The PDK used here is ASAP7 with modified .lib files: the timing, capacitance and power values were changed, while the .lef, .gds and wire RC files are unchanged. All results below are for the modified .lib, and differ from what the original PDK gives.

===== src/rtl/hdmi_period_sync.sv =====
// HDMI receive-side period sequencer: tracks control/preamble/guard/video/island
// periods, qualifies pixels, recovers syncs and frames island packets.
module hdmi_period_sync #(
  parameter int PREAMBLE_LEN = 8,
  parameter int MAX_PACKETS  = 18
) (
  input  logic        i_clk,
  input  logic        i_reset_n,
  input  logic [5:0]  i_kind,
  input  logic [5:0]  i_ctl,
  input  logic [11:0] i_aux,
  input  logic [23:0] i_pix,
  output logic        o_pix_valid,
  output logic [23:0] o_pix,
  output logic        o_hsync,
  output logic        o_vsync,
  output logic        o_island_valid,
  output logic        o_island_start,
  output logic [11:0] o_island_data,
  output logic        o_err
);

  localparam int PW = $clog2(PREAMBLE_LEN + 1);
  localparam int KW = $clog2(MAX_PACKETS + 2);

  typedef enum logic [2:0] {
    S_CTRL, S_VPRE, S_VGUARD, S_VIDEO, S_DPRE, S_DGUARD, S_ISLAND, S_TGUARD
  } state_t;

  state_t         state_q, state_d;
  logic [PW-1:0]  pre_q, pre_d;
  logic [4:0]     chr_q, chr_d;
  logic [KW-1:0]  pkt_q, pkt_d;
  logic           tg2_q, tg2_d;
  logic           pv_q, pv_d, iv_q, iv_d, is_q, is_d, err_q, err_d;
  logic           hs_q, hs_d, vs_q, vs_d;
  logic [23:0]    pix_q, pix_d;
  logic [11:0]    idata_q, idata_d;

  logic [1:0] k0, k1, k2;
  logic all_ctrl, all_video, all_terc4, vid_pre, isl_pre, vguard, iguard;
  logic pre_full, ctrl_entry;

  assign k0 = i_kind[1:0];
  assign k1 = i_kind[3:2];
  assign k2 = i_kind[5:4];
  assign all_ctrl  = (k0 == 2'd1) && (k1 == 2'd1) && (k2 == 2'd1);
  assign all_video = (k0 == 2'd0) && (k1 == 2'd0) && (k2 == 2'd0);
  assign all_terc4 = (k0 == 2'd2) && (k1 == 2'd2) && (k2 == 2'd2);
  assign vid_pre   = all_ctrl && (i_ctl[3:2] == 2'b01) && (i_ctl[5:4] == 2'b00);
  assign isl_pre   = all_ctrl && (i_ctl[3:2] == 2'b01) && (i_ctl[5:4] == 2'b01);
  assign vguard    = (k0 == 2'd3) && (k1 == 2'd3) && (k2 == 2'd3);
  assign iguard    = (k0 == 2'd2) && (k1 == 2'd3) && (k2 == 2'd3);
  assign pre_full  = (pre_q >= PW'(PREAMBLE_LEN));

  // Next-state, counter and output decode for the current character.
  always_comb begin
    state_d = state_q;
    pre_d   = pre_q;
    chr_d   = chr_q;
    pkt_d   = pkt_q;
    tg2_d   = tg2_q;
    pv_d    = 1'b0;
    pix_d   = 24'd0;
    iv_d    = 1'b0;
    is_d    = 1'b0;
    idata_d = 12'd0;
    err_d   = 1'b0;
    hs_d    = hs_q;
    vs_d    = vs_q;
    ctrl_entry = 1'b0;
    case (state_q)
      S_CTRL: ctrl_entry = 1'b1;
      S_VPRE: begin
        if (vid_pre) pre_d = pre_full ? pre_q : pre_q + PW'(1);
        else if (all_ctrl) begin state_d = S_CTRL; pre_d = '0; end
        else if (vguard && pre_full) state_d = S_VGUARD;
        else err_d = 1'b1;
      end
      S_DPRE: begin
        if (isl_pre) pre_d = pre_full ? pre_q : pre_q + PW'(1);
        else if (all_ctrl) begin state_d = S_CTRL; pre_d = '0; end
        else if (iguard && pre_full) state_d = S_DGUARD;
        else err_d = 1'b1;
      end
      S_VGUARD: begin
        if (vguard) state_d = S_VIDEO;
        else err_d = 1'b1;
      end
      S_VIDEO: begin
        if (all_video) begin pv_d = 1'b1; pix_d = i_pix; end
        else if (all_ctrl) ctrl_entry = 1'b1;
        else err_d = 1'b1;
      end
      S_DGUARD: begin
        if (iguard) begin state_d = S_ISLAND; chr_d = 5'd0; pkt_d = '0; end
        else err_d = 1'b1;
      end
      S_ISLAND: begin
        // The last character of packet MAX_PACKETS+1 would push the count over.
        if (all_terc4 && !(chr_q == 5'd31 && pkt_q == KW'(MAX_PACKETS))) begin
          iv_d    = 1'b1;
          is_d    = (chr_q == 5'd0);
          idata_d = i_aux;
          chr_d   = chr_q + 5'd1;
          pkt_d   = (chr_q == 5'd31) ? pkt_q + KW'(1) : pkt_q;
        end else if (iguard && chr_q == 5'd0 && pkt_q != '0) begin
          state_d = S_TGUARD;
          tg2_d   = 1'b0;
        end else err_d = 1'b1;
      end
      S_TGUARD: begin
        if (!tg2_q) begin
          if (iguard) tg2_d = 1'b1;
          else err_d = 1'b1;
        end else if (all_ctrl) ctrl_entry = 1'b1;
        else err_d = 1'b1;
      end
      default: state_d = S_CTRL;
    endcase
    if (ctrl_entry) begin
      if (vid_pre) begin state_d = S_VPRE; pre_d = PW'(1); end
      else if (isl_pre) begin state_d = S_DPRE; pre_d = PW'(1); end
      else begin state_d = S_CTRL; pre_d = '0; end
    end else begin
      pre_d = pre_d;
    end
    if (err_d) begin
      state_d = S_CTRL;
      pre_d   = '0;
      chr_d   = 5'd0;
      pkt_d   = '0;
      tg2_d   = 1'b0;
    end else begin
      tg2_d = tg2_d;
    end
    if (k0 == 2'd1) begin hs_d = i_ctl[0]; vs_d = i_ctl[1]; end
    else if (k0 == 2'd2) begin hs_d = i_aux[0]; vs_d = i_aux[1]; end
    else begin hs_d = hs_q; vs_d = vs_q; end
  end

  // State, counters and registered outputs.
  always_ff @(posedge i_clk) begin
    if (!i_reset_n) begin
      state_q <= S_CTRL;
      pre_q   <= '0;
      chr_q   <= 5'd0;
      pkt_q   <= '0;
      tg2_q   <= 1'b0;
      pv_q    <= 1'b0;
      pix_q   <= 24'd0;
      iv_q    <= 1'b0;
      is_q    <= 1'b0;
      idata_q <= 12'd0;
      err_q   <= 1'b0;
      hs_q    <= 1'b0;
      vs_q    <= 1'b0;
    end else begin
      state_q <= state_d;
      pre_q   <= pre_d;
      chr_q   <= chr_d;
      pkt_q   <= pkt_d;
      tg2_q   <= tg2_d;
      pv_q    <= pv_d;
      pix_q   <= pix_d;
      iv_q    <= iv_d;
      is_q    <= is_d;
      idata_q <= idata_d;
      err_q   <= err_d;
      hs_q    <= hs_d;
      vs_q    <= vs_d;
    end
  end

  assign o_pix_valid    = pv_q;
  assign o_pix          = pix_q;
  assign o_hsync        = hs_q;
  assign o_vsync        = vs_q;
  assign o_island_valid = iv_q;
  assign o_island_start = is_q;
  assign o_island_data  = idata_q;
  assign o_err          = err_q;

endmodule


===== config.mk =====
export PLATFORM = asap7
export DESIGN_NAME = hdmi_period_sync
export DESIGN_NICKNAME = d
export VERILOG_FILES = /design/src/rtl/hdmi_period_sync.sv
export SDC_FILE = /design/constraint.sdc
export NUM_CORES = 1
export LEC_CHECK = 0
export BUFFER_PORTS_ARGS = -buffer_cell BUFx2_ASAP7_75t_R
export CAP_MARGIN = 20
export CORE_MARGIN = 2
export CORE_UTILIZATION = 45
export CORNER = WC
export DETAILED_ROUTE_END_ITERATION = 7
export GPL_TIMING_DRIVEN = 0
export PLACE_DENSITY = 0.76
export SYNTH_ARGS = -nofsm -noshare
export SYNTH_HDL_FRONTEND = slang
export SYNTH_SLANG_ARGS = --single-unit
export WC_NLDM_LIB_FILES = /design/modified/asap7sc7p5t_AO_RVT_SS_nldm_211120.lib /design/modified/asap7sc7p5t_INVBUF_RVT_SS_nldm_220122.lib /design/modified/asap7sc7p5t_OA_RVT_SS_nldm_211120.lib /design/modified/asap7sc7p5t_SIMPLE_RVT_SS_nldm_211120.lib /design/modified/asap7sc7p5t_SEQ_RVT_SS_nldm_220123.lib

===== constraint.sdc =====
# times in ps, capacitances in fF
create_clock -name i_clk -period 670 [get_ports i_clk]
set_input_delay 67 -clock i_clk [delete_from_list [all_inputs] [get_ports i_clk]]
set_output_delay 67 -clock i_clk [all_outputs]
set_load 10 [all_outputs]

===== asap7_excerpts/config.mk =====
# Excerpt of asap7/config.mk
# The design's config.mk overrides what is set with ?=.
export DONT_USE_CELLS          = *x1p*_ASAP7* *xp*_ASAP7*
export DONT_USE_CELLS          += SDF* ICG*
export IO_PLACER_H             ?= M4
export IO_PLACER_V             ?= M5
export PLACE_DENSITY ?= 0.60
export MIN_ROUTING_LAYER       ?= M2
export MIN_CLK_ROUTING_LAYER   ?= M4
export MAX_ROUTING_LAYER       ?= M7

===== asap7_excerpts/tech.lef =====
# Excerpt of asap7/lef/asap7_tech_1x_201209.lef
LAYER M2
  TYPE ROUTING ;
  DIRECTION HORIZONTAL ;
  WIDTH 0.018 ;
  PITCH 0.045 0.036 ;
END M2
LAYER M3
  TYPE ROUTING ;
  DIRECTION VERTICAL ;
  PITCH 0.036 ;
  WIDTH 0.018 ;
END M3
LAYER M4
  TYPE ROUTING ;
  DIRECTION HORIZONTAL ;
  PITCH 0.048 ;
  WIDTH 0.024 ;
END M4
LAYER M5
  TYPE ROUTING ;
  DIRECTION VERTICAL ;
  PITCH 0.048 ;
  WIDTH 0.024 ;
END M5
LAYER M6
  TYPE ROUTING ;
  DIRECTION HORIZONTAL ;
  PITCH 0.064 ;
  WIDTH 0.032 ;
END M6
LAYER M7
  TYPE ROUTING ;
  DIRECTION VERTICAL ;
  PITCH 0.064 ;
  WIDTH 0.032 ;
  TYPE ROUTING ;
  DIRECTION VERTICAL ;
END M7
# Excerpt of asap7/lef/asap7sc7p5t_28_R_1x_220121a.lef
SITE asap7sc7p5t
  CLASS CORE ;
  SIZE 0.054 BY 0.270 ;
END asap7sc7p5t

===== asap7_excerpts/setRC.tcl =====
# Excerpt of asap7/setRC.tcl
# Resistance in kohm and capacitance in fF, per um of wire. Final timing uses extracted values instead.
set_layer_rc -layer M2 -resistance 4.62311E-02 -capacitance 1.84542E-01
set_layer_rc -layer M3 -resistance 3.63251E-02 -capacitance 1.53955E-01
set_layer_rc -layer M4 -resistance 2.03083E-02 -capacitance 1.89434E-01
set_layer_rc -layer M5 -resistance 1.93005E-02 -capacitance 1.71593E-01
set_layer_rc -layer M6 -resistance 1.18619E-02 -capacitance 1.76146E-01
set_layer_rc -layer M7 -resistance 1.25311E-02 -capacitance 1.47030E-01
set_wire_rc -signal -resistance 3.23151E-02 -capacitance 1.73323E-01
set_wire_rc -clock -resistance 5.13971E-02 -capacitance 1.44549E-01

===== asap7_excerpts/modified/cells.lib =====
/* modified .lib: these are not the original PDK's values */
/* An excerpt, not the whole library; the values are the modified ones that the flow read. It holds,
   for a selection of cell families, the type with the most instances after synthesis of the first
   run. Some cells of the worst setup path after layout of the first run are included. Delay tables
   are given for some arcs of that path, cut to the rows and columns near its slews and loads. Of an
   arc's conditions, only those that set its delay on the path are kept. The other tables are
   samples, cut to their first index points. Units and nominal conditions, the same in each file,
   are given once. Everything else is left out. */
/* /design/modified/asap7sc7p5t_AO_RVT_SS_nldm_211120.lib (modified) */
library (asap7sc7p5t_AO_RVT_SS_nldm_211120) {
  delay_model : table_lookup;
  capacitive_load_unit (1,ff);
  leakage_power_unit : "1pW";
  time_unit : "1ps";
  voltage_unit : "1V";
  input_threshold_pct_fall : 50;
  input_threshold_pct_rise : 50;
  nom_voltage : 0.63;
  output_threshold_pct_fall : 50;
  output_threshold_pct_rise : 50;
  slew_lower_threshold_pct_fall : 10;
  slew_lower_threshold_pct_rise : 10;
  slew_upper_threshold_pct_fall : 90;
  slew_upper_threshold_pct_rise : 90;
  lu_table_template (delay_template_7x7_x1) {
    variable_1 : input_net_transition;
    variable_2 : total_output_net_capacitance;
  }
  cell (AO21x1_ASAP7_75t_R) {
    area : 0.08748;
    leakage_power () {
      value : 1420.06;
    }
    pin (Y) {
      direction : output;
      function : "(A1 * A2) + (B)";
    }
    pin (A1) {
      direction : input;
      capacitance : 0.411605;
    }
    pin (A2) {
      direction : input;
      capacitance : 0.422602;
    }
    pin (B) {
      direction : input;
      capacitance : 0.423313;
    }
  }
  cell (AO221x1_ASAP7_75t_R) {
    area : 0.1458;
    pin (Y) {
      direction : output;
      function : "(A1 * A2) + (B1 * B2) + (C)";
      timing () {
        related_pin : "A1";
        timing_sense : positive_unate;
        timing_type : combinational;
        when : "(A2 * B1 * !B2 * !C)";
        cell_fall (delay_template_7x7_x1) {
          index_1 ("40, 80");
          index_2 ("0.72, 1.44");
          values ( \
            "79.2652, 87.76", \
            "88.3689, 97.2133" \
          );
        }
      }
    }
    pin (A1) {
      direction : input;
      capacitance : 0.349724;
    }
    pin (A2) {
      direction : input;
      capacitance : 0.323734;
    }
    pin (B1) {
      direction : input;
      capacitance : 0.386925;
    }
    pin (B2) {
      direction : input;
      capacitance : 0.360849;
    }
    pin (C) {
      direction : input;
      capacitance : 0.358316;
    }
  }
}
/* /design/modified/asap7sc7p5t_INVBUF_RVT_SS_nldm_220122.lib (modified) */
library (asap7sc7p5t_INVBUF_RVT_SS_nldm_211120) {
  lu_table_template (delay_template_7x7_x1) {
    variable_1 : input_net_transition;
    variable_2 : total_output_net_capacitance;
  }
  power_lut_template (power_template_7x7_x1) {
    variable_1 : input_transition_time;
    variable_2 : total_output_net_capacitance;
  }
  cell (BUFx2_ASAP7_75t_R) {
    area : 0.0729;
    leakage_power () {
      value : 1621.87;
    }
    pin (Y) {
      direction : output;
      function : "A";
    }
    pin (A) {
      direction : input;
      capacitance : 0.440655;
    }
  }
  cell (BUFx6f_ASAP7_75t_R) {
    area : 0.1458;
    pin (Y) {
      direction : output;
      function : "A";
      timing () {
        related_pin : "A";
        timing_sense : positive_unate;
        timing_type : combinational;
        cell_fall (delay_template_7x7_x1) {
          index_1 ("10, 20, 40");
          index_2 ("2.88, 5.76, 11.52");
          values ( \
            "24.0588, 27.2109, 32.5155", \
            "27.3678, 30.5829, 35.9462", \
            "33.9044, 37.1414, 42.4766" \
          );
        }
      }
    }
    pin (A) {
      direction : input;
      capacitance : 0.973739;
    }
  }
  cell (INVx1_ASAP7_75t_R) {
    area : 0.04374;
    leakage_power () {
      value : 396.008;
    }
    pin (Y) {
      direction : output;
      function : "!A";
      timing () {
        related_pin : "A";
        timing_sense : negative_unate;
        timing_type : combinational;
        cell_rise (delay_template_7x7_x1) {
          index_1 ("5, 10, 20");
          index_2 ("0.72, 1.44");
          values ( \
            "9.33987, 13.7459", \
            "11.0032, 15.4396", \
            "14.2974, 18.8271" \
          );
        }
      }
      internal_power () {
        related_pin : "A";
        rise_power (power_template_7x7_x1) {
          index_1 ("5, 10, 20");
          index_2 ("0.72, 1.44");
          values ( \
            "0.0690324, 0.0700981", \
            "0.0670591, 0.0685781", \
            "0.0647979, 0.0658481" \
          );
        }
      }
    }
    pin (A) {
      direction : input;
      capacitance : 0.405136;
    }
  }
}
/* /design/modified/asap7sc7p5t_OA_RVT_SS_nldm_211120.lib (modified) */
library (asap7sc7p5t_OA_RVT_SS_nldm_211120) {
  lu_table_template (delay_template_7x7_x1) {
    variable_1 : input_net_transition;
    variable_2 : total_output_net_capacitance;
  }
  cell (OA21x2_ASAP7_75t_R) {
    area : 0.10206;
    leakage_power () {
      value : 1846.8;
    }
    pin (Y) {
      direction : output;
      function : "(A1 * B) + (A2 * B)";
      timing () {
        related_pin : "B";
        timing_sense : positive_unate;
        timing_type : combinational;
        when : "(A1 * !A2)";
        cell_fall (delay_template_7x7_x1) {
          index_1 ("10, 20");
          index_2 ("1.44, 2.88");
          values ( \
            "31.4387, 36.7328", \
            "35.8489, 41.1483" \
          );
        }
      }
    }
    pin (A1) {
      direction : input;
      capacitance : 0.461705;
    }
    pin (A2) {
      direction : input;
      capacitance : 0.488632;
    }
    pin (B) {
      direction : input;
      capacitance : 0.478447;
    }
  }
}
/* /design/modified/asap7sc7p5t_SIMPLE_RVT_SS_nldm_211120.lib (modified) */
library (asap7sc7p5t_SIMPLE_RVT_SS_nldm_211120) {
  lu_table_template (delay_template_7x7_x1) {
    variable_1 : input_net_transition;
    variable_2 : total_output_net_capacitance;
  }
  power_lut_template (power_template_7x7_x1) {
    variable_1 : input_transition_time;
    variable_2 : total_output_net_capacitance;
  }
  cell (AND2x2_ASAP7_75t_R) {
    area : 0.08748;
    leakage_power () {
      value : 2077.78;
    }
    pin (Y) {
      direction : output;
      function : "(A * B)";
      internal_power () {
        related_pin : "B";
        rise_power (power_template_7x7_x1) {
          index_1 ("5, 10, 20");
          index_2 ("1.44, 2.88, 5.76");
          values ( \
            "0.072201, 0.075347, 0.0781409", \
            "0.071318, 0.0742555, 0.0771259", \
            "0.0694715, 0.0721921, 0.0749024" \
          );
        }
      }
    }
    pin (A) {
      direction : input;
      capacitance : 0.317722;
    }
    pin (B) {
      direction : input;
      capacitance : 0.348175;
    }
  }
  cell (AND4x2_ASAP7_75t_R) {
    area : 0.11664;
    pin (Y) {
      direction : output;
      function : "(A * B * C * D)";
      timing () {
        related_pin : "B";
        timing_sense : positive_unate;
        timing_type : combinational;
        cell_fall (delay_template_7x7_x1) {
          index_1 ("10, 20, 40, 80");
          index_2 ("1.44, 2.88, 5.76");
          values ( \
            "42.9373, 49.968, 62.1183", \
            "48.8155, 55.8069, 67.9708", \
            "59.6068, 66.6751, 78.8807", \
            "76.0378, 83.5792, 96.1002" \
          );
        }
      }
    }
    pin (A) {
      direction : input;
      capacitance : 0.391862;
    }
    pin (B) {
      direction : input;
      capacitance : 0.362203;
    }
    pin (C) {
      direction : input;
      capacitance : 0.359626;
    }
    pin (D) {
      direction : input;
      capacitance : 0.372174;
    }
  }
  cell (NAND2x1_ASAP7_75t_R) {
    area : 0.08748;
    leakage_power () {
      value : 1152.49;
    }
    pin (Y) {
      direction : output;
      function : "(!A) + (!B)";
      timing () {
        related_pin : "A";
        timing_sense : negative_unate;
        timing_type : combinational;
        cell_rise (delay_template_7x7_x1) {
          index_1 ("5, 10, 20");
          index_2 ("0.72, 1.44, 2.88");
          values ( \
            "19.6251, 25.8479, 38.0314", \
            "21.7807, 28.057, 40.291", \
            "26.4189, 32.657, 44.8915" \
          );
        }
      }
    }
    pin (A) {
      direction : input;
      capacitance : 0.786164;
    }
    pin (B) {
      direction : input;
      capacitance : 0.785777;
    }
  }
  cell (NOR2x1_ASAP7_75t_R) {
    area : 0.08748;
    leakage_power () {
      value : 852.094;
    }
    pin (Y) {
      direction : output;
      function : "(!A * !B)";
      timing () {
        related_pin : "A";
        timing_sense : negative_unate;
        timing_type : combinational;
        cell_rise (delay_template_7x7_x1) {
          index_1 ("5, 10");
          index_2 ("0.72, 1.44");
          values ( \
            "16.0364, 21.384", \
            "17.9133, 23.3006" \
          );
        }
      }
    }
    pin (A) {
      direction : input;
      capacitance : 0.667546;
    }
    pin (B) {
      direction : input;
      capacitance : 0.678514;
    }
  }
  cell (OR3x1_ASAP7_75t_R) {
    area : 0.08748;
    leakage_power () {
      value : 1369.98;
    }
    pin (Y) {
      direction : output;
      function : "(A) + (B) + (C)";
    }
    pin (A) {
      direction : input;
      capacitance : 0.42836;
    }
    pin (B) {
      direction : input;
      capacitance : 0.398504;
    }
    pin (C) {
      direction : input;
      capacitance : 0.398911;
    }
  }
  cell (OR5x1_ASAP7_75t_R) {
    area : 0.11664;
    pin (Y) {
      direction : output;
      function : "(A) + (B) + (C) + (D) + (E)";
      timing () {
        related_pin : "D";
        timing_sense : positive_unate;
        timing_type : combinational;
        cell_fall (delay_template_7x7_x1) {
          index_1 ("40, 80, 160");
          index_2 ("0.72, 1.44");
          values ( \
            "130.571, 142.747", \
            "140.324, 152.511", \
            "153.195, 165.886" \
          );
        }
      }
    }
    pin (A) {
      direction : input;
      capacitance : 0.376785;
    }
    pin (B) {
      direction : input;
      capacitance : 0.339096;
    }
    pin (C) {
      direction : input;
      capacitance : 0.337891;
    }
    pin (D) {
      direction : input;
      capacitance : 0.33889;
    }
    pin (E) {
      direction : input;
      capacitance : 0.367903;
    }
  }
  cell (XOR2x2_ASAP7_75t_R) {
    area : 0.16038;
    leakage_power () {
      value : 1974.92;
    }
    pin (Y) {
      direction : output;
      function : "(A * !B) + (!A * B)";
      timing () {
        related_pin : "A";
        timing_sense : positive_unate;
        timing_type : combinational;
        when : "!B";
        cell_rise (delay_template_7x7_x1) {
          index_1 ("5, 10");
          index_2 ("1.44, 2.88");
          values ( \
            "46.0032, 54.5061", \
            "48.0316, 56.5164" \
          );
        }
      }
    }
    pin (A) {
      direction : input;
      capacitance : 0.762529;
    }
    pin (B) {
      direction : input;
      capacitance : 0.81104;
    }
  }
}
/* /design/modified/asap7sc7p5t_SEQ_RVT_SS_nldm_220123.lib (modified) */
library (asap7sc7p5t_SEQ_RVT_SS_nldm_220123) {
  lu_table_template (delay_template_7x7) {
    variable_1 : input_net_transition;
    variable_2 : total_output_net_capacitance;
  }
  power_lut_template (passive_power_template_7x1) {
    variable_1 : input_transition_time;
  }
  cell (DFFHQNx1_ASAP7_75t_R) {
    area : 0.2916;
    leakage_power () {
      value : 3840.85;
    }
    pin (QN) {
      direction : output;
      function : "IQN";
      timing () {
        related_pin : "CLK";
        timing_sense : non_unate;
        timing_type : rising_edge;
        cell_fall (delay_template_7x7) {
          index_1 ("40, 80");
          index_2 ("1.44, 2.88");
          values ( \
            "127.994, 146.705", \
            "143.196, 161.899" \
          );
        }
      }
    }
    pin (CLK) {
      direction : input;
      capacitance : 0.326046;
      internal_power () {
        when : "(!D * !QN)";
        fall_power (passive_power_template_7x1) {
          index_1 ("5, 10, 20");
          values ( \
            "0.315911, 0.314439, 0.311571" \
          );
        }
      }
    }
    pin (D) {
      direction : input;
      capacitance : 0.38305;
    }
    ff (IQN,IQNN) {
      clocked_on : "CLK";
      next_state : "!D";
    }
  }
}

Results with the modified .lib:
Yosys cells after proc, flatten, opt, wreduce, memory -nomap -nowiden

Cells that the tools add are included.
Widths: inputs -> output; s select.

Add/sub/neg operators: 3
$lt $le $gt $ge: 1
Eq/ne operators: 33
Multiplexer cells: 57
Bitwise logic cells: 1
Reductions and logical operators: 41

Operators with widths:

| kind                | number |
|---|---|
| $mux 3              | 13 |
| $mux 1              | 28 |
| $mux 4              | 5 |
| $mux 5              | 4 |
| $pmux 5 s2          | 2 |
| $logic_and 1x1->1   | 19 |
| $ne 3x3->1 const B  | 6 |
| $pmux 3 s5          | 1 |
| $eq 2x2->1 const B  | 6 |
| $eq 3x3->1 const B  | 4 |
| $reduce_and 3->1    | 4 |
| $add 5x1->5 const B | 2 |
| $eq 2x1->1 const B  | 5 |
| $eq 5x5->1 const B  | 2 |
| $ne 2x2->1 const B  | 5 |
| $reduce_and 9->1    | 1 |
| $logic_not 2->1     | 4 |
| $ne 4x4->1 const B  | 2 |
| $pmux 4 s2          | 1 |
| $pmux 1 s7          | 1 |
| $eq 3x2->1 const B  | 2 |
| $reduce_bool 2->1   | 3 |
| $reduce_bool 6->1   | 1 |
| $logic_not 5->1     | 1 |
| 13 further kinds    | 14 |

Bits in registers: 60
Bits of input ports: 50
Output and inout port bits: 42
Word-level logic and storage cells: 149

Logic depth before layout (Yosys ltp)

Gate-level depths: netlist of the first run.

Word-level depth: 9
Mapped depth: 10
Mapped depth without buffers: 6

Worst setup path before layout of the first run

OpenSTA, ideal clock, no wires.

Path type: flip-flop to flip-flop
From: register chr_q[1]
To: register pkt_q[0]
Library setup time: 39.0 ps
Arrival time: 654.9 ps
Required time: 631.0 ps
Path slack: -23.9 ps
Stages on the path, launching flop included: 9
Path buffers: 2
Clock period less this slack: 693.9 ps
Path through: DFFHQNx1 -> OR5x1 -> OR4x1 -> AO221x1 -> AND4x2 -> AND3x2 -> BUFx4f -> AND3x1 -> BUFx2

Word-level cells in the longest chain between the ends: 7
Elaborated cells between the ends (all ways): 14
Classes of those cells: 3 x eq/ne; 3 x mux; 8 x reduce/logical

Ends and longest elaborated chain:

| item                                                 | RTL line      | text |
|---|---|---|
| start, declared                                      | 32            | `logic [4:0] chr_q, chr_d;` |
| start signal, assigned                               | 161           | `chr_q <= chr_d;` |
| $logic_not 5->1 or $eq 5x5->1 (tied branches)        | 107, 101, 106 |  |
| $logic_and 1x1->1, on equally long branches          | 107, 101      |  |
| $logic_and 1x1->1 or $logic_not 1->1 (tied branches) | 107, 101      |  |
| $mux 1 or $logic_and 1x1->1 (tied branches)          | 107, 101      |  |
| $mux 1                                               | 101           | `if (all_terc4 && !(chr_q == 5'd31 && pkt_q == KW'(MAX_PACKETS))) begin` |
| $pmux 1 s7                                           | 72            | `case (state_q)` |
| $reduce_or 2->1 (no source line)                     | --            |  |
| end signal, assigned                                 | 162           | `pkt_q <= pkt_d;` |
| end, declared                                        | 33            | `logic [KW-1:0] pkt_q, pkt_d;` |

Parallel ways exist; a longest one is shown, timed or not.
A chain may end at the register's enable or synchronous reset.

Worst setup path in the final report of the first run

From: register chr_q[2]
To: register pre_q[3]

Word-level cells in the longest chain between the ends: 7
Elaborated cells between the ends (all ways): 11
Classes of those cells: 1 x eq/ne; 3 x mux; 7 x reduce/logical

Ends and longest elaborated chain:

| item                                                 | RTL line | text |
|---|---|---|
| $logic_not 5->1 or $eq 5x5->1 (tied branches)        | 107, 101 |  |
| $logic_and 1x1->1, on equally long branches          | 107, 101 |  |
| $logic_and 1x1->1 or $logic_not 1->1 (tied branches) | 107, 101 |  |
| $mux 1 or $logic_and 1x1->1 (tied branches)          | 107, 101 |  |
| $mux 1 *                                             | 101      |  |
| $pmux 1 s7 *                                         | 72       |  |
| $reduce_or 2->1 (no source line) *                   | --       |  |
| end signal, assigned                                 | 160      | `pre_q <= pre_d;` |
| end, declared                                        | 31       | `logic [PW-1:0] pre_q, pre_d;` |

Every way passes the cells marked *; elsewhere a longest branch is shown, timed or not.

The excerpt's cells in the synthesized netlist of the first run

Instances and area:

| cell type                     | number | area (sq um) |
|---|---|---|
| DFFHQNx1                      | 60     | 17.496 |
| INVx1                         | 60     | 2.624 |
| AND2x2                        | 50     | 4.374 |
| BUFx2                         | 20     | 1.458 |
| OA21x2                        | 19     | 1.939 |
| NOR2x1                        | 14     | 1.225 |
| NAND2x1                       | 12     | 1.050 |
| AO21x1                        | 10     | 0.875 |
| OR3x1                         | 8      | 0.700 |
| AO221x1                       | 6      | 0.875 |
| OR5x1                         | 6      | 0.700 |
| XOR2x2                        | 3      | 0.481 |
| AND4x2                        | 2      | 0.233 |
| types not in the excerpt (20) | 79     | 9.404 |
| all cells                     | 349    | 43.434 |

Cell delays on the worst setup path of the routed design of the first run

Loads are pin plus wire capacitance. Wire resistance can move a delay away from a plain table lookup.

Path type: flip-flop to flip-flop
Launch clock arrival: 82.6 ps

Arc by arc:

| cell type | arc       | edges        | wire delay to the input (ps) | input slew (ps) | output load (fF) | cell delay (ps) | output arrival (ps) |
|---|---|---|---|---|---|---|---|
| DFFHQNx1  | CLK to QN | rise to fall | 0.0                          | 41.3            | 2.77             | 145.5           | 228.1 |
| OR5x1     | D to Y    | fall to fall | 0.3                          | 77.5            | 1.23             | 148.4           | 376.8 |
| OR4x1     | A to Y    | fall to fall | 0.1                          | 55.7            | 1.14             | 111.5           | 488.4 |
| AO221x1   | A1 to Y   | fall to fall | 0.1                          | 47.8            | 0.84             | 82.5            | 571.0 |
| AND4x2    | B to Y    | fall to fall | 0.1                          | 31.9            | 1.43             | 55.2            | 626.3 |
| AND3x4    | A to Y    | fall to fall | 0.2                          | 22.5            | 3.60             | 67.2            | 693.6 |
| BUFx6f    | A to Y    | fall to fall | 0.5                          | 33.7            | 5.23             | 34.2            | 728.4 |
| BUFx6f    | A to Y    | fall to fall | 0.2                          | 16.2            | 1.94             | 25.0            | 753.5 |
| OA21x2    | B to Y    | fall to fall | 0.2                          | 10.0            | 0.45             | 27.8            | 781.5 |

Arrival time: 781.6 ps
Required time: 748.7 ps
Path slack: -32.8 ps

Results with the modified .lib:
==> results.sh, run 1 <==
export IMPL_skew_ps=7.24
export IMPL_yosys_top_cells_area="DFFHQNx1 40%, AND2x2 10%, INVx1 6.0%"
export IMPL_synth_net_count=399
export IMPL_fin_setup_tns_ps=-302
export IMPL_outcome="complete, but fails checks"
export IMPL_syn_to_final_growth_pct=26.5
export IMPL_netlist_instances=349
export IMPL_relSlewSlack_pct=65.4
export IMPL_ir_drop_v=0.000986
export IMPL_crit_chain="OR5x1 -> OR4x1 -> AO221x1 -> AND4x2 -> AND3x4 -> BUFx6f -> BUFx6f -> OA21x2"
export IMPL_drc=0
export IMPL_finalSetupViolCount=17
export IMPL_grt_usage_pct=5.98
export IMPL_p_clk_share_pct=31.8
export IMPL_drt_wl_total_um=960
export IMPL_hold_path_class="input port to flop"
export IMPL_cts_sinks=60
export IMPL_power_density_nw_per_um2=2910
export IMPL_htreeDepth=3
export IMPL_ys_flop_type="DFFHQNx1"
export IMPL_synth_area_per_cell_sq_um=0.124
export IMPL_yosys_area_top_type="DFFHQNx1"
export IMPL_drive_gt1_share_pct=48.3
export IMPL_grt_max_degree=13
export IMPL_io_pins=92
export IMPL_diodes=0
export IMPL_slowest_delay_ps=148
export IMPL_setup_slack_ps=-32.8
export IMPL_cts_buffers=9
export IMPL_die_area_sq_um=191
export IMPL_maxCapViolCount=0
export IMPL_clock_latency_ps=83
export IMPL_fillers=485
export IMPL_synthTopCellsByCount="60 x DFFHQNx1, 60 x INVx1, 50 x AND2x2"
export IMPL_clock_path_buffers=2
export IMPL_critical_path_buf_inv_count=2
export IMPL_syn_area_sq_um=43.4
export IMPL_ant_nets=0
export IMPL_layout_nets=509
export IMPL_viasPerCell=6.21
export IMPL_cts_clk_slew_worst_paths_ps=46
export IMPL_p_int_w=0.000105
export IMPL_setup_worst_path_class="flop to flop"
export IMPL_pre_cts_slack_ps=-85.3
export IMPL_rows=35
export IMPL_wl_per_cell_um=1.80
export IMPL_drt_iter0_drc=103
export IMPL_async_flop_share_pct=0
export IMPL_crit_top_cell="BUFx6f"
export IMPL_fin_util_pct=59.8
export IMPL_power_frac_comb_pct=29.8
export IMPL_netlist_area_leader_share_pct=40.3
export IMPL_power_switching_w=0.0000542
export IMPL_ys_seq_area_share_pct=40.3
export IMPL_max_freq_ghz=1.42
export IMPL_rsz0062_at_grt="true"
export IMPL_die_w_um=13.8
export IMPL_p_seq_share_pct=38.4
export IMPL_crit_path_max_fanout=8
export IMPL_swShare_pct=33.9
export IMPL_hold_viol_final=0
export IMPL_drv_slew=0
export IMPL_end_kind="flop"
export IMPL_portBuffers=90
export IMPL_grt_pass1_vias=3134
export IMPL_min_period_over_period_pct=105
export IMPL_cts_tree="built"
export IMPL_firstDrtPassIters=4
export IMPL_vias=3318
export IMPL_initial_core_util_pct=47.3
export IMPL_ys_types=33
export IMPL_layout_min_cycle_time_ps=703
export IMPL_required_ps=749
export IMPL_place_congestion=0.537
export IMPL_violations="setup timing"
export IMPL_critical_path_arrival_ps=782
export IMPL_startpoint_type="flop"
export IMPL_crit_slowest_cell="OR5x1"
export IMPL_clockRootBuffer="BUFx2"
export IMPL_grt_pass1_wl_um=1490
export IMPL_p_leak_nw=695
export IMPL_hpwl_um=776
export IMPL_crit_family="simple AND/OR/NAND/NOR gates"
export IMPL_yosys_register_bits=60
export IMPL_coreArea_sq_um=91.9
export IMPL_tightestPinTransition_ps=111
export IMPL_die_h_um=13.8
export IMPL_gr_total_overflow=0
export IMPL_yosysWarnings=1
cell type report:
type	count	area, sq um	area share, %
Buffer	18	1.43	2.60
Clock buffer	11	1.30	2.36
Clock inverter	5	0.656	1.19
Inverter	60	2.62	4.78
Multi-Input combinational cell	205	21.6	39.3
Sequential cell	60	17.5	31.9
Tap cell	70	2.04	3.72
Timing Repair Buffer	105	7.80	14.2
placed cells by master (no fill, tap or decap), drive strengths merged, types with 3 or more instances in the layout:
master / synthesis / layout
AND3: 21 / 21
BUF: 24 / 134
AO21: 10 / 10
DFFHQN: 60 / 60
NOR2: 14 / 14
OR5: 6 / 6
AND2: 50 / 50
XOR2: 3 / 3
AND4: 9 / 9
NAND2: 12 / 12
OAI21: 3 / 3
AOI22: 3 / 3
OA211: 5 / 5
OR4: 6 / 6
NAND3: 4 / 4
OR3: 8 / 8
AOI211: 3 / 3
AO221: 6 / 6
AOI21: 9 / 9
INV: 60 / 64
AND5: 4 / 4
OA21: 19 / 19
repair_timing:
item | CTS | global route
endpoints found under the hold margin | 0 | 9
setup buffers | 6 | 0
gates resized for setup | 4 | 0
pin swaps | 7 | 2
setup endpoints to repair | 17 | 17
hold buffers | 0 | 9
metal layers:
metal / global-route usage (%) / vias up / routed length (um) / part of all wire, %
M4: 2.77 / 96 / 96 / 10
M2: 11.3 / 1641 / 326 / 34
M3: 11.4 / 197 / 444 / 46
M5: 4.03 / 8 / 90 / 9.4
M6: 0 / 0 / 2 / 0.21
M7: 0 / - / 0 / 0
M1: - / 1376 / - / -
path summary, 6_finish.rpt:
path | start | end | slack [ps] | depth (start not counted)
hold / removal | i_pix[13] | o_pix[13]$_SDFF_PN0_ | 8 | 2
setup reg to reg | chr_q[2]$_SDFFE_PP0P_ | pre_q[3]$_SDFFE_PP0P_ | -33 | 8
hold reg to reg | chr_q[4]$_SDFFE_PP0P_ | chr_q[4]$_SDFFE_PP0P_ | 132 | 1
setup / recovery | chr_q[2]$_SDFFE_PP0P_ | pre_q[3]$_SDFFE_PP0P_ | -33 | 8
sequential cells by signal, indices dropped and copies added (netlist names):
name            count
chr_q               5
o_err               1
o_hsync             1
o_island_data      12
o_island_start      1
o_island_valid      1
o_pix              24
o_pix_valid         1
o_vsync             1
pkt_q               5
pre_q               4
state_q             3
tg2_q               1
power by group through the flow:
stage	clock network, W	logic, W	registers (W)
floorplan	0	0.0000337	0.0000640
global placement	0	0.0000426	0.0000642
detailed placement	0	0.0000431	0.0000642
CTS	0.0000517	0.0000470	0.0000613
global route	0.0000546	0.0000503	0.0000614
finish	0.0000508	0.0000477	0.0000613
through the flow:
stage	hold slack [ps]	total power [W]	cells	instance area (sq um)
2_1_floorplan	87.2	0.0000977	349	43.4
3_3_place_gp	110	0.000107	509	52.0
3_5_place_dp	111	0.000107	509	52.0
4_1_cts	7.17	0.000160	525	54.3
5_1_grt	0.0225	0.000166	534	54.9
6_report	8.41	0.000160	534	54.9
cells by family (layout without fill, tap and decap cells):
logic type | count (synthesis) | in the layout | synth area share, %
xor gates and xnor gates | 4 | 4 | 1.48
buffers and inverters | 84 | 199 | 10.3
and+or+nand+nor | 137 | 137 | 29.9
DFF | 60 | 60 | 40.3
AOI/OAI and AO/OA | 64 | 64 | 18.1
Note: power is estimated with default switching activity, not from simulation.
==> run 2: changes to the inputs <==
--- a/config.mk
+++ b/config.mk
@@ -5,14 +5,15 @@
 export SDC_FILE = /design/constraint.sdc
 export NUM_CORES = 1
 export LEC_CHECK = 0
+export ABC_AREA = 1
 export BUFFER_PORTS_ARGS = -buffer_cell BUFx2_ASAP7_75t_R
 export CAP_MARGIN = 20
 export CORE_MARGIN = 2
-export CORE_UTILIZATION = 45
+export CORE_UTILIZATION = 49
 export CORNER = WC
 export DETAILED_ROUTE_END_ITERATION = 7
 export GPL_TIMING_DRIVEN = 0
-export PLACE_DENSITY = 0.76
+export PLACE_DENSITY = 0.81
 export SYNTH_ARGS = -nofsm -noshare
 export SYNTH_HDL_FRONTEND = slang
 export SYNTH_SLANG_ARGS = --single-unit
Results with the modified .lib:
==> results.sh, run 2 <==
export IMPL_place_congestion=0.585
export IMPL_viasPerCell=5.57
export IMPL_diodes=0
export IMPL_yosysWarnings=1
export IMPL_setup_worst_path_class="flop to flop"
export IMPL_synth_area_per_cell_sq_um=0.116
export IMPL_ys_flop_type="DFFHQNx1"
export IMPL_clock_latency_ps=83
export IMPL_required_ps=723
export IMPL_die_h_um=13.8
export IMPL_rows=35
export IMPL_drc=0
export IMPL_hold_path_class="input port to flop"
export IMPL_yosys_area_top_type="DFFHQNx1"
export IMPL_cts_setup_buffers=0
export IMPL_grt_pass1_wl_um=1460
export IMPL_die_w_um=13.8
export IMPL_netlist_area_leader_share_pct=36.9
export IMPL_p_leak_nw=667
export IMPL_layout_nets=559
export IMPL_power_density_nw_per_um2=3550
export IMPL_htreeDepth=3
export IMPL_grt_pass1_vias=3023
export IMPL_tightestPinTransition_ps=162
export IMPL_synthTopCellsByCount="92 x INVx1, 60 x DFFHQNx1, 60 x NOR2x1"
export IMPL_drive_gt1_share_pct=35.8
export IMPL_drt_wl_total_um=911
export IMPL_portBuffers=91
export IMPL_gr_total_overflow=0
export IMPL_drt_iter0_drc=31
export IMPL_critical_path_arrival_ps=637
export IMPL_drv_slew=0
export IMPL_async_flop_share_pct=0
export IMPL_ys_seq_area_share_pct=36.9
export IMPL_relSlewSlack_pct=49.4
export IMPL_min_period_over_period_pct=87.1
export IMPL_largest_reg_flops=24
export IMPL_yosysMostFrequentCell="INVx1"
export IMPL_syn_to_final_growth_pct=22.3
export IMPL_holdBufCountCts=0
export IMPL_finalSetupViolCount=0
export IMPL_die_area_sq_um=191
export IMPL_ys_types=24
export IMPL_syn_area_sq_um=47.4
export IMPL_end_kind="flop"
export IMPL_startpoint_type="flop"
export IMPL_cts_clk_slew_worst_paths_ps=42
export IMPL_cts_sinks=60
export IMPL_fin_setup_tns_ps=0
export IMPL_hpwl_um=779
export IMPL_cts_repair_resized=0
export IMPL_outcome="complete, no violations"
export IMPL_maxCapViolCount=0
export IMPL_grt_usage_pct=5.88
export IMPL_coreArea_sq_um=92.4
export IMPL_layout_min_cycle_time_ps=584
export IMPL_ant_nets=0
export IMPL_rsz0062_at_grt="false"
export IMPL_clock_path_buffers=2
export IMPL_layout_commonest_cell="BUFx2"
export IMPL_skew_ps=8.19
export IMPL_hold_viol_final=0
export IMPL_synth_net_count=457
export IMPL_crit_path_max_fanout=10
export IMPL_io_pins=92
export IMPL_yosys_register_bits=60
export IMPL_grt_max_degree=12
export IMPL_firstDrtPassIters=2
export IMPL_placed_cell_area_sq_um=56.0
export IMPL_yosys_top_cells_area="DFFHQNx1 37%, NOR2x1 11%, INVx1 8.5%"
export IMPL_cts_buffers=9
export IMPL_cts_tree="built"
export IMPL_wl_per_cell_um=1.56
export IMPL_ir_drop_v=0.00176
export IMPL_initial_core_util_pct=51.3
export IMPL_most_common_layout_cells="121 x BUFx2, 92 x INVx1, 60 x NOR2x1, 60 x DFFHQNx1"
export IMPL_clockRootBuffer="BUFx2"
export IMPL_vias=3253
export IMPL_finalInstanceArea_sq_um=58.0
export IMPL_max_freq_ghz=1.71
export IMPL_netlist_instances=407
-- run 2: per-layer routing --
| metal | global-route usage (%) | share of wire (%) | wire, um | up-vias |
|---|---|---|---|---|
| M1 | - | - | - | 1419 |
| M5 | 2.73 | 6.0 | 55 | 0 |
| M6 | 0 | 0 | 0 | 0 |
| M2 | 13.7 | 44 | 399 | 1611 |
| M7 | 0 | 0 | 0 | - |
| M3 | 9.84 | 40 | 363 | 178 |
| M4 | 2.88 | 10 | 92 | 45 |
-- run 2: cells by family (layout without fill, tap and decap cells) --
kind of cell              count (synthesis)  count (layout)  synth area share, %
and+or+nand+nor                         167             167                 35.7
buffers and inverters                   118             225                 12.4
DFF                                      60              60                 36.9
AOI/OAI and AO/OA                        59              59                 13.9
xor gates and xnor gates                  3               3                 1.02
-- run 2: stage by stage --
| stage | setup slack (ps) | hold WS [ps] | total power [W] | util (%) | instances |
|---|---|---|---|---|---|
| 6_report | 86.1 | 14.5 | 0.000206 | 62.7 | 584 |
| 5_1_grt | 59.9 | 5.00 | 0.000216 | 62.7 | 584 |
| 4_1_cts | 86.2 | 12.0 | 0.000207 | 62.7 | 584 |
| 3_5_place_dp | 92.1 | 113 | 0.000154 | 60.7 | 568 |
| 3_3_place_gp | 96.2 | 113 | 0.000153 | 60.7 | 568 |
| 2_1_floorplan | 137 | 81.5 | 0.000140 | - | 407 |
-- run 2: cell type report --
type	instances	area [sq um]
Timing Repair Buffer	91	6.63
Sequential cell	60	17.5
Clock buffer	13	1.65
Buffer	22	1.62
Fill cell	487	34.4
Inverter	96	4.27
Clock inverter	3	0.262
Multi-Input combinational cell	229	24.0
Tap cell	70	2.04
-- run 2: final timing paths --
kind | from | end | slack (ps) | depth (start not counted)
setup / recovery | state_q[1]$_SDFFE_PP0P_ | chr_q[3]$_SDFFE_PP0P_ | 86 | 9
hold / removal | i_pix[10] | o_pix[10]$_SDFF_PN0_ | 15 | 2
setup reg to reg | state_q[1]$_SDFFE_PP0P_ | chr_q[3]$_SDFFE_PP0P_ | 86 | 9
hold reg to reg | chr_q[3]$_SDFFE_PP0P_ | chr_q[3]$_SDFFE_PP0P_ | 144 | 2
-- run 2: critical path, stage by stage (launching register included) --
cell and delay (ps):
DFFHQNx1 148, INVx1 45, NAND2x1 52, NOR2x2 56, INVx1 53, OAI21x1 42
BUFx2 58, INVx1 31, OA21x2 49, NOR3x1 18
-- run 2: power breakdown --
part	switching (W)	internal, W	leakage (nW)	total [W]
registers	0.00000220	0.0000627	185	0.0000651
logic	0.0000603	0.0000252	455	0.0000860
clock network	0.0000252	0.0000295	27.5	0.0000548
==> run 3: changes to the inputs <==
--- a/config.mk
+++ b/config.mk
@@ -5,15 +5,15 @@
 export SDC_FILE = /design/constraint.sdc
 export NUM_CORES = 1
 export LEC_CHECK = 0
-export ABC_AREA = 1
 export BUFFER_PORTS_ARGS = -buffer_cell BUFx2_ASAP7_75t_R
 export CAP_MARGIN = 20
 export CORE_MARGIN = 2
-export CORE_UTILIZATION = 49
+export CORE_UTILIZATION = 48
 export CORNER = WC
 export DETAILED_ROUTE_END_ITERATION = 7
 export GPL_TIMING_DRIVEN = 0
-export PLACE_DENSITY = 0.81
+export PLACE_DENSITY = 0.8
+export SLEW_MARGIN = 20
 export SYNTH_ARGS = -nofsm -noshare
 export SYNTH_HDL_FRONTEND = slang
 export SYNTH_SLANG_ARGS = --single-unit
Results with the modified .lib:
==> results.sh, run 3 (same netlist as run 1, synthesis figures left out) <==
export IMPL_grt_usage_pct=6.19
export IMPL_die_h_um=13.5
export IMPL_gr_total_overflow=0
export IMPL_slowest_delay_ps=118
export IMPL_crit_top_cell="BUFx6f"
export IMPL_layout_min_cycle_time_ps=674
export IMPL_power_density_nw_per_um2=2890
export IMPL_portBuffers=90
export IMPL_p_leak_nw=708
export IMPL_fin_setup_tns_ps=-7.91
export IMPL_clockRootBuffer="BUFx2"
export IMPL_diodes=0
export IMPL_cts_buffers=9
export IMPL_finalInstanceArea_sq_um=54.9
export IMPL_drt_iter0_drc=80
export IMPL_crit_slowest_cell="OR5x1"
export IMPL_grt_busiest_layer="M2"
export IMPL_hold_path_class="input port to flop"
export IMPL_crit_family="simple AND/OR/NAND/NOR gates"
export IMPL_required_ps=746
export IMPL_drive_gt1_share_pct=48.4
export IMPL_io_pins=92
export IMPL_outcome="complete, but fails checks"
export IMPL_holdBufCountCts=0
export IMPL_power_frac_comb_pct=31.6
export IMPL_setup_worst_path_class="flop to flop"
export IMPL_firstDrtPassIters=4
export IMPL_wl_per_cell_um=1.76
export IMPL_setup_slack_ps=-3.60
export IMPL_place_congestion=0.552
export IMPL_critical_path_buf_inv_count=3
export IMPL_die_w_um=13.5
export IMPL_cts_tree="built"
export IMPL_use_m4_pct=2.93
export IMPL_violations="setup timing"
export IMPL_p_int_w=0.000106
export IMPL_fillers=453
export IMPL_finalSetupViolCount=3
export IMPL_placed_cell_area_sq_um=52.0
export IMPL_ir_drop_v=0.000888
export IMPL_drt_wl_total_um=936
export IMPL_grt_use_m2_pct=13.7
export IMPL_viasPerCell=6.19
export IMPL_htreeDepth=3
export IMPL_vias=3298
export IMPL_rsz0062_at_grt="true"
export IMPL_die_area_sq_um=183
export IMPL_min_period_over_period_pct=101
export IMPL_critical_path_arrival_ps=749
export IMPL_hpwl_um=750
export IMPL_layout_nets=510
export IMPL_relSlewSlack_pct=66.7
export IMPL_finalPower_w=0.000159
export IMPL_syn_to_final_growth_pct=26.5
export IMPL_clock_path_buffers=2
export IMPL_max_freq_ghz=1.48
export IMPL_cts_sinks=60
export IMPL_tightestPinTransition_ps=106
export IMPL_ant_nets=0
export IMPL_end_kind="flop"
export IMPL_startpoint_type="flop"
export IMPL_crit_path_max_fanout=8
export IMPL_swShare_pct=32.9
export IMPL_skew_ps=7.80
export IMPL_grt_max_degree=11
export IMPL_p_seq_share_pct=38.6
export IMPL_drc=0
export IMPL_coreArea_sq_um=86.8
export IMPL_initial_core_util_pct=50.1
export IMPL_grt_pass1_vias=3102
export IMPL_pre_cts_slack_ps=-85.5
export IMPL_largest_reg_flops=24
export IMPL_most_common_layout_cells="113 x BUFx2, 61 x INVx1, 60 x DFFHQNx1, 50 x AND2x2, 20 x AND3x1"
export IMPL_drv_slew=0
export IMPL_p_clk_share_pct=29.8
export IMPL_crit_chain="BUFx3 -> OR5x1 -> OR4x1 -> AO221x1 -> AND4x2 -> AND3x4 -> BUFx6f -> BUFx6f -> OA21x2"
export IMPL_clock_latency_ps=82
export IMPL_cts_clk_slew_worst_paths_ps=40
export IMPL_maxCapViolCount=0
export IMPL_grt_use_m3_pct=11.5
export IMPL_hold_viol_final=0
export IMPL_layout_commonest_cell="BUFx2"
export IMPL_grt_pass1_wl_um=1470
export IMPL_rows=34
export IMPL_power_switching_w=0.0000521
run 3: cell count changes in the layout (fill, tap and decap cells not counted), moves of 8 or more:
cell and change:
AND2x2 +23, BUFx2 -8, BUFx3 +16, INVx1 -31, NAND2x1 -15, NOR2x1 -46
NOR3x1 -14, OAI21x1 -20
run 3: cell type report:
cell class              instances  area (sq um)  share of cell area (%)
multi-input cells             205          21.7                    39.5
clock buffers                  13          1.41                    2.57
flip-flops and latches         60          17.5                    31.8
repair buffers                106          8.08                    14.7
clock inverters                 3         0.204                   0.372
plain buffers                  18          1.43                    2.60
inverters                      60          2.62                    4.78
well taps                      68          1.98                    3.61
run 3: worst paths after layout:
check             slack (ps)             startpoint                          end  cells past startpoint
setup / recovery          -4  chr_q[0]$_SDFFE_PP0P_        pre_q[1]$_SDFFE_PP0P_                      9
setup reg to reg          -4  chr_q[0]$_SDFFE_PP0P_        pre_q[1]$_SDFFE_PP0P_                      9
hold / removal            14               i_aux[7]  o_island_data[7]$_SDFF_PN0_                      2
hold reg to reg          147  chr_q[4]$_SDFFE_PP0P_        chr_q[4]$_SDFFE_PP0P_                      2
run 3: timing repair:
| item | CTS | global route |
|---|---|---|
| gates resized for setup | 5 | 1 |
| setup buffers | 12 | 4 |
| cloned | 0 | 0 |
| endpoints found under the setup margin | 17 | 17 |
| pin swaps | 6 | 6 |
run 3: layer usage:
metal  vias to the layer above  routed length, um
M6                           0                  0
M4                          36                126
M2                        1666                365
M1                        1377                  -
M5                           0                 34
M7                           -                  0
M3                         219                410
run 3: through the flow:
stage	hold slack [ps]	util, %	instances
after global routing	4.84	63.3	533
after detailed placement	111	59.9	507
final	14.5	63.3	533
after CTS	12.8	62.8	529
after floorplan	87.2	-	349
after global placement	110	59.9	507
run 3: power groups by stage:
stage                     Combinational (W)  Clock [W]  Sequential [W]
after global routing              0.0000531  0.0000516       0.0000611
after CTS                         0.0000481  0.0000480       0.0000611
after detailed placement          0.0000429          0       0.0000642
after global placement            0.0000425          0       0.0000642
final                             0.0000501  0.0000473       0.0000611
after floorplan                   0.0000337          0       0.0000640
